### src/rtl/mem_pkg.sv
// Shared definitions for the memory controller: access size codes, FSM state encoding
// and the access-legality rule used when a request is accepted.
package mem_pkg;

    typedef enum logic [1:0] {
        SIZE_BYTE    = 2'b00,
        SIZE_HALF    = 2'b01,
        SIZE_WORD    = 2'b10,
        SIZE_ILLEGAL = 2'b11
    } mem_size_t;

    typedef enum logic [1:0] {
        IDLE   = 2'b00,
        ACCESS = 2'b01,
        WRITE  = 2'b10,
        ACK    = 2'b11
    } state_t;

    localparam int WAIT_WIDTH = 4;

    // Halfwords must start on an even byte; the 11 size code is never legal.
    function automatic logic is_illegal(input logic [1:0] size, input logic odd_sel);
        return (size == SIZE_ILLEGAL) || ((size == SIZE_HALF) && odd_sel);
    endfunction

endpackage

### src/rtl/byte_lane.sv
// Lane steering between a big-endian memory word (byte 0 = bits 0:7) and right-justified
// CPU data: extracts the addressed lane for loads and merges store data for partial stores.
module byte_lane
    import mem_pkg::*;
(
    input  mem_size_t   size,
    input  logic [0:1]  byte_sel,
    input  logic [0:31] mem_word,
    input  logic [0:31] store_data,
    output logic [0:31] load_data,
    output logic [0:31] merged_word
);

    always_comb begin
        load_data   = '0;
        merged_word = mem_word;
        case (size)
            SIZE_BYTE: begin
                for (int n = 0; n < 4; n++) begin
                    if (byte_sel == 2'(n)) begin
                        load_data[24:31]      = mem_word[8*n +: 8];
                        merged_word[8*n +: 8] = store_data[24:31];
                    end
                end
            end
            SIZE_HALF: begin
                if (byte_sel[0]) begin
                    load_data[16:31]   = mem_word[16:31];
                    merged_word[16:31] = store_data[16:31];
                end else begin
                    load_data[16:31]  = mem_word[0:15];
                    merged_word[0:15] = store_data[16:31];
                end
            end
            SIZE_WORD: begin
                load_data   = mem_word;
                merged_word = store_data;
            end
            default: begin
            end
        endcase
    end

endmodule

### src/rtl/mem_control.sv
// CPU-to-RAM bridge for byte/halfword/word loads and stores with optional wait states;
// partial stores are done as a read-modify-write through the byte_lane merger.
module mem_control
    import mem_pkg::*;
#(
    parameter int unsigned WAIT_STATES = 0
) (
    input  logic         clock,
    input  logic         reset,
    input  logic         req,
    input  logic         wr,
    input  logic [1:0]   size,
    input  logic [15:31] address,
    input  logic [0:1]   byte_sel,
    input  logic [0:31]  wdata,
    output logic [0:31]  rdata,
    output logic         ack,
    output logic         error,
    output logic         busy,
    output logic [15:31] mem_address,
    output logic         mem_write_en,
    output logic [0:31]  mem_data_out,
    input  logic [0:31]  mem_data_in
);

    localparam logic [WAIT_WIDTH-1:0] WAIT_INIT = WAIT_WIDTH'(WAIT_STATES);

    state_t                state;
    state_t                next_state;
    logic [WAIT_WIDTH-1:0] wait_cnt;
    logic                  lat_wr;
    mem_size_t             lat_size;
    logic [0:1]            lat_byte_sel;
    logic                  lat_error;
    logic [0:31]           load_data;
    logic [0:31]           merged_word;
    logic                  accept;
    logic                  illegal;
    logic                  wait_done;
    logic                  partial_store;

    assign accept        = (state == IDLE) && req;
    assign illegal       = is_illegal(size, byte_sel[1]);
    assign wait_done     = (wait_cnt == '0);
    assign partial_store = lat_wr && (lat_size != SIZE_WORD);

    // mem_data_out holds the store data until the merge overwrites it with the full word.
    byte_lane u_byte_lane (
        .size        (lat_size),
        .byte_sel    (lat_byte_sel),
        .mem_word    (mem_data_in),
        .store_data  (mem_data_out),
        .load_data   (load_data),
        .merged_word (merged_word)
    );

    always_ff @(posedge clock or negedge reset) begin
        if (!reset) begin
            state <= IDLE;
        end else begin
            state <= next_state;
        end
    end

    always_comb begin
        next_state = state;
        case (state)
            IDLE:    if (req) next_state = illegal ? ACK : ACCESS;
            ACCESS:  if (wait_done) next_state = partial_store ? WRITE : ACK;
            WRITE:   next_state = ACK;
            ACK:     next_state = IDLE;
            default: next_state = IDLE;
        endcase
    end

    always_comb begin
        ack          = (state == ACK);
        error        = (state == ACK) && lat_error;
        busy         = (state != IDLE);
        mem_write_en = (state == WRITE) ||
                       ((state == ACCESS) && wait_done && lat_wr && (lat_size == SIZE_WORD));
    end

    // Illegal requests never touch mem_address or mem_data_out, so no RAM access follows.
    always_ff @(posedge clock or negedge reset) begin
        if (!reset) begin
            wait_cnt     <= '0;
            lat_wr       <= 1'b0;
            lat_size     <= SIZE_BYTE;
            lat_byte_sel <= '0;
            lat_error    <= 1'b0;
            mem_address  <= '0;
            mem_data_out <= '0;
            rdata        <= '0;
        end else if (accept) begin
            wait_cnt     <= WAIT_INIT;
            lat_wr       <= wr;
            lat_size     <= mem_size_t'(size);
            lat_byte_sel <= byte_sel;
            lat_error    <= illegal;
            if (!illegal) begin
                mem_address <= address;
                if (wr) begin
                    mem_data_out <= wdata;
                end
            end
        end else if (state == ACCESS) begin
            if (!wait_done) begin
                wait_cnt <= wait_cnt - WAIT_WIDTH'(1);
            end else if (!lat_wr) begin
                rdata <= load_data;
            end else if (partial_store) begin
                mem_data_out <= merged_word;
            end
        end
    end

endmodule
### config.mk
export PLATFORM = asap7
export DESIGN_NAME = mem_control
export DESIGN_NICKNAME = d
export VERILOG_FILES = /design/src/rtl/mem_pkg.sv /design/src/rtl/byte_lane.sv /design/src/rtl/mem_control.sv
export SDC_FILE = /design/constraint.sdc
export NUM_CORES = 1
export LEC_CHECK = 0
export ABC_CLOCK_PERIOD_IN_PS = 680
export BUFFER_PORTS_ARGS = -buffer_cell BUFx4_ASAP7_75t_R
export CAP_MARGIN = 10
export CORE_MARGIN = 0.75
export CORE_UTILIZATION = 58
export CORNER = TC
export CTS_CLUSTER_SIZE = 28
export DETAILED_ROUTE_END_ITERATION = 7
export PLACE_DENSITY = 0.86
export SETUP_SLACK_MARGIN = 20.0
export SYNTH_ARGS = -nofsm -noshare
export SYNTH_HDL_FRONTEND = slang
export SYNTH_HIERARCHICAL = 1
export SYNTH_MINIMUM_KEEP_SIZE = 0
export SYNTH_SLANG_ARGS = --single-unit
### constraint.sdc
# times in ps, capacitances in fF
create_clock -name clock -period 680 [get_ports clock]
set_input_delay 136 -clock clock [delete_from_list [all_inputs] [get_ports clock]]
set_output_delay 136 -clock clock [all_outputs]
set_load 2 [all_outputs]
==> metrics.md, run 1 <==
| Metric | Value |
|---|---|
| Num CTS Buffers | 9 |
| Fin crit share | 0.782 |
| Setup-failing EPs final | 0 |
| Num ports | 174 |
| Vias/cell | 7.46 |
| DR WL M4 | 382 um |
| ANT nets after route | 0 |
| GRT busiest layer | M2 |
| Max-cap violations | 0 |
| Hold WS | 59.5 ps |
| Total Routing Usage GR | 0.147 |
| Drc violations | 0 |
| Worst skew pair latency | 67 ps |
| Post-CTS Hold Buffers | 0 |
| Post-CTS setup buffers | 0 |
| Crit path DAT | 396 ps |
| RSZ-0062 raised after global routing | false |
| Commonest non-fill, non-tap cell in the layout | BUFx4 |
| CTS max path bufs | 2 |
| Wirelength, routed | 2240 um |
| GPL Wtd Cong | 0.625 |
| GR Layer Usage M3 | 0.292 |
| Syn Area/Cell | 0.130 um^2 |
| Chip Height | 13.7 um |
| Nets | 980 |
| Min cycle time layout | 532 ps |
| R2r setup slk | 211 ps |
| Drt pass-1 iters | 4 |
| Post_cts resized | 0 |
| PortBufs | 173 |
| Dominant cell type by area after synthesis | DFFASRHQNx1 |
| Area of the multi-input gates | 42.0 um^2 |
| N_diodes | 0 |
| Synth cell types | 36 |
| Main flop type after synthesis | DFFASRHQNx1 |
| Worst min path class | reg2reg |
| Top cell type's share of synthesized area | 0.410 |
| Warnings, synthesis | 33 |
| Core area | 144 um^2 |
| Post-route cell area | 108 um^2 |
| Clk_skew | 4.77 ps |
| Fill cells | 764 |
| M2 WL | 652 um |
| Clock sinks | 93 |
| M3 WL | 1070 um |
| Crit Path Max Fanout | 38 |
| Sequential element share of the synthesized area | 0.410 |
| Vias in the first global route | 6,641 |
| Die width | 13.7 um |
| Worst-Margin Slew | 311 ps |
| Final Hold Fails | 0 |
| Largest net degree at the start of global routing | 94 |
| FF/Latch Area | 35.3 um^2 |
| Placed wire-length estimate | 1670 um |
| Ranking of synthesized cells by area | DFFASRHQNx1 (41%), AO21x1 (10%), OA21x2 (5.1%), AND2x2 (5.1%), INVx1 (4.9%) |
| Startpoint types | flop |
| M4 Usage GRT | 0.0402 |
| Die area | 187 um^2 |
| Clock transition at the registers of the reported paths | 27 ps |
| Mapped cell area | 86.0 um^2 |
| Status | finished clean |
| # rows | 44 |
| Mapped Cells | 659 |
| Async SR Flop Fraction | 1.00 |
| Initial Util | 0.596 |
| Leak | 0.0799 uW |
| Worst setup path class | reg2out |
| Total grt overflow | 0 |
| CP required | 544 ps |
| Share of layout cells above drive strength 1 | 0.402 |
| Power per cell area | 10,700 nW/um^2 |
| Maximum VDD drop | 0.00275 V |
| Number of synthesized register bits | 93 |
| Area grow syn2layout | 26.1% |
| CTS tree | done |
| Initial drt markers | 261 |
| Via Count | 7,339 |
| Slew HR | 0.0287 |
| Final Max Slew Viols | 0 |
| WL per Instance | 2.27 um |
| Total negative slack | 0 ps |
| Clk root buf | BUFx4 |
| Worst setup EP type | primary output |
| Grt M2 use | 0.336 |
| Global-route wire length before repair | 3380 um |
| Area after DPL | 106 um^2 |
| Most frequent cells in the layout | BUFx4 (182), AO21x1 (99), INVx1 (97) |
| Max Freq | 1.88 GHz |
| H-tree depth | 3 |
-- final timing paths --
check / startpoint / endpoint / cells after the start
setup / recovery: state[1] / mem_write_en / 6
setup reg to reg: state[1] / mem_data_out[26] / 4
hold reg to reg: lat_error / lat_error / 1
hold / removal: lat_error / lat_error / 1
max in group asynchronous: reset / mem_data_out[16] / 1
min in group asynchronous: reset / rdata[8] / 1
-- state kept, by name (all words and copies together), names as in the netlist --
signal / flops
lat_byte_sel: 2
lat_wr: 1
lat_size: 2
mem_data_out: 32
mem_address: 17
rdata: 32
state: 2
lat_error: 1
wait_cnt: 4
-- cell usage after synthesis (2+ instances only) --
| library cell | number |
|---|---|
| OA21x2 | 43 |
| OA211x2 | 34 |
| NAND2x1 | 35 |
| AO21x1 | 99 |
| AND3x1 | 30 |
| OR4x1 | 2 |
| AOI22x1 | 2 |
| NOR2x2 | 2 |
| OR3x1 | 5 |
| AO32x1 | 14 |
| AO22x1 | 9 |
| BUFx3 | 18 |
| OAI21x1 | 6 |
| INVx1 | 97 |
| NOR2x1 | 21 |
| BUFx2 | 25 |
| AND4x1 | 10 |
| AO21x2 | 23 |
| DFFASRHQNx1 | 93 |
| BUFx6f | 4 |
| AND2x2 | 50 |
| AO222x2 | 8 |
| AO221x1 | 16 |
-- layout make-up --
class | instances | share of cell area
Clock inverter | 3 | 0.00444
Clock buffer | 13 | 0.0148
Tap cell | 88 | 0.0237
Tie cell | 93 | 0.0375
Inverter | 98 | 0.0397
Sequential cell | 93 | 0.325
Multi-Input combinational cell | 418 | 0.388
Timing Repair Buffer | 178 | 0.167
-- cell families (layout without fill, tap and decap cells) --
group / Yosys count / in the layout / synth area share
buf+inv: 147 / 292 / 0.101
compound gates: 255 / 255 / 0.314
other cells: 1 / 93 / 0.000509
simple gates: 163 / 163 / 0.175
flops: 93 / 93 / 0.410
-- power breakdown --
part	switching [uW]	internal [uW]
clock	56.0	46.1
combinational	358	382
sequential	51.9	264
total	466	693
-- metal layers --
layer	up-vias	part of all wire
M5	0	0.059
M4	149	0.17
M6	0	0
M7	-	0
M3	776	0.48
M2	3760	0.29
M1	2654	-
-- worst max-delay path, cell delays in order, from the launching register on --
cell and delay (ps):
DFFASRHQNx1 111, INVx1 36, OR4x1 43, BUFx3 46, OR4x1 51, OAI21x1 10
BUFx4 30
-- stage by stage --
| step | instances | power, uW | util | setup WS [ps] |
|---|---|---|---|---|
| floorplan | 751 | 889 | - | 312 |
| global placement | 968 | 1040 | 0.737 | 207 |
| detailed placement | 968 | 1050 | 0.737 | 196 |
| CTS | 984 | 1150 | 0.751 | 149 |
| global route | 984 | 1200 | 0.751 | 134 |
| finish | 984 | 1160 | 0.751 | 148 |
Power figures use the tool's default switching activity.
==> run 2, diff against run 1 <==
Settings changed: ABC_CLOCK_PERIOD_IN_PS 680 to 468, CORE_UTILIZATION 58 to 49, PLACE_DENSITY 0.86 to 0.77.
Clock period 680 ps to 468 ps, I/O delays scaled along.
==> metrics.md, run 2 (synthesis results as in run 1) <==
| Metric | Value |
|---|---|
| Status | finished with violations |
| Failing checks | slew limit |
| ANT nets after route | 0 |
| Max-cap violations | 0 |
| Initial drt markers | 330 |
| CTS tree | done |
| Max Freq | 2.49 GHz |
| Fin crit share | 0.859 |
| Setup-failing EPs final | 0 |
| Initial Util | 0.502 |
| Post-CTS setup buffers | 0 |
| Num CTS Buffers | 9 |
| WL per Instance | 2.32 um |
| H-tree depth | 3 |
| Clk_skew | 5.56 ps |
| Largest net degree at the start of global routing | 94 |
| FF-to-FF Start | lat_size[1] |
| Num ports | 174 |
| Vias/cell | 7.50 |
| Commonest non-fill, non-tap cell in the layout | BUFx4 |
| Share of layout cells above drive strength 1 | 0.408 |
| Crit Path Max Fanout | 11 |
| Via Count | 7,504 |
| Vias in the first global route | 6,837 |
| Worst setup path class | reg2out |
| Total negative slack | 0 ps |
| Clock sinks | 93 |
| Slew HR | -0.0830 |
| Post-CTS Hold Buffers | 0 |
| Worst setup EP type | primary output |
| Reg2reg end | mem_data_out[18] |
| R2r setup slk | 77 ps |
| Worst-Margin Slew | 347 ps |
| CP required | 374 ps |
| Placed wire-length estimate | 1750 um |
| Final core occ | 0.636 |
| Total Routing Usage GR | 0.132 |
| Worst skew pair latency | 67 ps |
| # rows | 48 |
| Leak | 0.0809 uW |
| Chip Height | 14.7 um |
| Biggest regs | mem_data_out (32), rdata (32), mem_address (17) |
| Startpoint types | flop |
| Wirelength, routed | 2330 um |
| Global-route wire length before repair | 3550 um |
| Worst-case reg-to-reg path depth | 8 |
| Min cycle time layout | 402 ps |
| Clock transition at the registers of the reported paths | 29 ps |
| Final Non-Filler Cells | 1,001 |
| Power per cell area | 15,500 nW/um^2 |
| Crit path DAT | 308 ps |
| Drc violations | 0 |
| Setup crit end | mem_write_en |
| Drt pass-1 iters | 6 |
| Worst min path class | in2async |
| N_diodes | 0 |
| PortBufs | 173 |
| Final Hold Fails | 0 |
| Most frequent cells in the layout | BUFx4 (182), AO21x1 (99), INVx1 (97) |
| Area grow syn2layout | 26.8% |
| Die area | 217 um^2 |
| Clk root buf | BUFx4 |
| Placed cells | 985 |
| GPL Wtd Cong | 0.614 |
| Final Max Slew Viols | 39 |
| Maximum VDD drop | 0.00353 V |
| Post_cts resized | 0 |
| Nets | 989 |
| Total grt overflow | 0 |
| Core area | 171 um^2 |
| RSZ-0062 raised after global routing | false |
| Crit path from | state[1] |
| CTS max path bufs | 2 |
| Die width | 14.7 um |
-- run 2: cell count changes in the layout (fill, tap and decap cells not counted), sizes merged --
cell     delta
CKINVDC     -1
INV         +1
BUF         +9
-- run 2: power breakdown --
part           total (uW)  leakage, uW  switching, uW  internal (uW)
Sequential            451       0.0159           66.9            385
Clock                 130      0.00180           79.2           51.2
Combinational        1100       0.0632            539            564
Total                1680       0.0809            685           1000
-- run 2: critical path, stage by stage, from the launching register on --
cell         delay [ps]
DFFASRHQNx1          59
BUFx3                34
INVx1                23
OR4x1                43
OR4x1                43
OAI21x1              11
BUFx4                29
-- run 2: cell type report --
class                   count  area, um^2
fillers                   922        62.4
multi-input cells         418        42.0
flip-flops and latches     93        35.3
repair buffers            187        19.0
inverters                  98        4.30
tie cells                  93        4.07
well taps                  96        2.80
clock buffers              13        1.31
clock inverters             3       0.248
-- run 2: how the worst min path moves through the flow --
stage | start | to | cells after the start
finish | reset | mem_data_out[27] | 1
global route | address[20] | mem_address[20] | 2
detailed placement | lat_error | lat_error | 1
global placement | lat_error | lat_error | 1
floorplan | lat_error | lat_error | 1
CTS | address[21] | mem_address[21] | 2
-- run 2: through the flow --
| step | instance area, um^2 | worst slack, ps | hold WS, ps | power, uW |
|---|---|---|---|---|
| 2_1_floorplan | 90.0 | 143 | 56.0 | 1290 |
| 3_3_place_gp | 107 | 96.2 | 58.7 | 1530 |
| 3_5_place_dp | 107 | 87.6 | 60.7 | 1550 |
| 4_1_cts | 109 | 63.4 | 49.7 | 1680 |
| 5_1_grt | 109 | 54.4 | 47.4 | 1740 |
| 6_report | 109 | 66.1 | 31.8 | 1680 |
-- run 2: routing by layer --
layer	wire [um]	up-vias	GRT usage
M1	-	2672	-
M2	775	3902	0.308
M3	1120	771	0.260
M4	299	159	0.0292
M5	128	0	0.0487
M6	0	0	0
M7	0	-	0
==> run 3, diff against run 2 <==
Settings changed: PLACE_DENSITY 0.77 to 0.78, SYNTH_HIERARCHICAL 1 to unset, SYNTH_MINIMUM_KEEP_SIZE 0 to unset.
==> metrics.md, run 3 <==
| Metric | Value |
|---|---|
| Worst setup EP type | primary output |
| Clk_skew | 4.97 ps |
| H-tree depth | 3 |
| Pre-CTS WS | 78.9 ps |
| Crit Path Max Fanout | 10 |
| Slew HR | 0.206 |
| Worst min path class | in2reg |
| Most frequent cells in the layout | BUFx4 (182), INVx1 (114), AO21x1 (101) |
| Chip Height | 14.4 um |
| Drc violations | 0 |
| Max-cap violations | 0 |
| Clock transition at the registers of the reported paths | 31 ps |
| Clock sinks | 93 |
| Initial drt markers | 247 |
| Hold WS | 47.6 ps |
| Status | finished clean |
| Commonest cells in the netlist | INVx1 (114), AO21x1 (101), DFFASRHQNx1 (93), NOR2x1 (37), OA21x2 (37) |
| Total negative slack | 0 ps |
| Top cell type's share of synthesized area | 0.430 |
| WL per Instance | 2.21 um |
| Synth cell types | 36 |
| Via Count | 6,978 |
| HP Start | address[23] |
| Power per cell area | 14,800 nW/um^2 |
| Total grt overflow | 0 |
| Main flop type after synthesis | DFFASRHQNx1 |
| Final Max Slew Viols | 0 |
| Vias/cell | 7.30 |
| Clk root buf | BUFx4 |
| Num ports | 174 |
| Die area | 209 um^2 |
| Mapped cell area | 82.1 um^2 |
| Async SR Flop Fraction | 1.00 |
| Largest net degree at the start of global routing | 94 |
| ANT nets after route | 0 |
| Fin crit share | 0.898 |
| Biggest regs | mem_data_out (32), rdata (32), mem_address (17) |
| Worst-case reg-to-reg path depth | 6 |
| # rows | 47 |
| Area of the multi-input gates | 38.0 um^2 |
| Setup WS post-layout | 47.7 ps |
| FF-to-FF Start | state[1] |
| Number of synthesized register bits | 93 |
| Area grow syn2layout | 28.7% |
| Ranking of synthesized cells by area | DFFASRHQNx1 (43%), AO21x1 (11%), INVx1 (6.1%), OA21x2 (4.6%), NOR2x1 (3.9%) |
| Global-route wire length before repair | 3260 um |
| M3 WL | 1050 um |
| CTS tree | done |
| Core area | 164 um^2 |
| Min cycle time layout | 420 ps |
| Nets | 946 |
| Wirelength, routed | 2120 um |
| Drt pass-1 iters | 4 |
| Setup-failing EPs final | 0 |
| Total Routing Usage GR | 0.124 |
| CTS max path bufs | 2 |
| Initial Util | 0.501 |
| Num CTS Buffers | 9 |
| Mapped Cells | 616 |
| GPL Wtd Cong | 0.609 |
| FF/Latch Area | 35.3 um^2 |
| Hold path depth | 2 |
| M2 WL | 646 um |
| Vias in the first global route | 6,336 |
| Share of layout cells above drive strength 1 | 0.362 |
| Leak | 0.0759 uW |
| Die width | 14.4 um |
| Worst setup path class | reg2out |
| PortBufs | 173 |
| Final Hold Fails | 0 |
| Post-CTS Hold Buffers | 0 |
| Placed wire-length estimate | 1620 um |
| N_diodes | 0 |
| Commonest non-fill, non-tap cell in the layout | BUFx4 |
| Crit path from | state[0] |
| CP required | 374 ps |
| Maximum VDD drop | 0.00401 V |
| Fill cells | 872 |
| Crit path DAT | 327 ps |
| Max Freq | 2.38 GHz |
| Startpoint types | flop |
| RSZ-0062 raised after global routing | false |
| DR WL M4 | 326 um |
| Most common cell in the netlist | INVx1 |
| Worst-Margin Slew | 254 ps |
| Warnings, synthesis | 1 |
| Dominant cell type by area after synthesis | DFFASRHQNx1 |
| Worst skew pair latency | 68 ps |
| Syn Area/Cell | 0.133 um^2 |
| Sequential element share of the synthesized area | 0.430 |
-- run 3: cell types whose count changed in the layout (fill, tap and decap cells not counted), moves of 7 or more --
cell     previous run  this run
INVx1              97       114
OA211x2            34        25
AND4x1             10         3
AO21x2             23         0
AO31x2              0         8
AOI21x1             1        10
AND2x2             50        22
NOR2x1             21        37
OR4x1               2         9
NAND2x1            35         6
-- run 3: logic make-up after synthesis --
kind of cell | Yosys count | synth area share
xor+xnor | 1 | 0.00195
other cells | 1 | 0.000533
buf+inv | 160 | 0.107
compound gates | 234 | 0.314
simple gates | 127 | 0.146
flops | 93 | 0.430
-- run 3: path summary, 6_finish.rpt --
| kind | slack (ps) | to |
|---|---|---|
| setup / recovery | 48 | mem_write_en |
| hold / removal | 48 | mem_address[23] |
| setup reg to reg | 80 | mem_data_out[20] |
| hold reg to reg | 56 | mem_data_out[11] |
| max in group asynchronous | 342 | rdata[28] |
| min in group asynchronous | 52 | mem_data_out[12] |
-- run 3: per-stage QoR --
step | area (um^2) | power (uW) | cells | util
2_1_floorplan | 86.1 | 1170 | 708 | -
3_3_place_gp | 104 | 1410 | 939 | 0.632
3_5_place_dp | 104 | 1420 | 939 | 0.632
4_1_cts | 106 | 1560 | 956 | 0.645
5_1_grt | 106 | 1610 | 956 | 0.645
6_report | 106 | 1560 | 956 | 0.645
-- run 3: report_power, final --
part           switching [uW]  leakage [uW]  internal [uW]
Sequential               96.6        0.0160            390
Clock                    90.7       0.00193           44.2
Combinational             454        0.0580            485
Total                     642        0.0759            919
-- run 3: worst max-delay path, cell delays in order, from the launching register on --
cell	delay, ps
DFFASRHQNx1	99
INVx1	35
AND3x1	60
AO32x1	34
BUFx4	27
-- run 3: layout make-up --
| class | instances | area share |
|---|---|---|
| multi-input combinational | 362 | 0.359 |
| sequential | 93 | 0.334 |
| timing repair buffer | 183 | 0.175 |
| inverter | 115 | 0.0478 |
| tie | 93 | 0.0385 |
| tap | 94 | 0.0259 |
| clock inverter | 7 | 0.0106 |
| clock buffer | 9 | 0.00869 |
-- run 3: layer usage --
| layer | share of wire | up-vias | GRT usage |
|---|---|---|---|
| M3 | 0.49 | 733 | 0.252 |
| M2 | 0.31 | 3629 | 0.270 |
| M1 | - | 2495 | - |
| M7 | 0 | - | 0 |
| M5 | 0.045 | 0 | 0.0382 |
| M4 | 0.15 | 121 | 0.0472 |
| M6 | 0 | 0 | 0 |
-- run 3: what timing repair did --
item,4_1_cts,5_1_grt
resized for setup,0,0
endpoints found under the setup margin,1,0
setup buffers,1,0
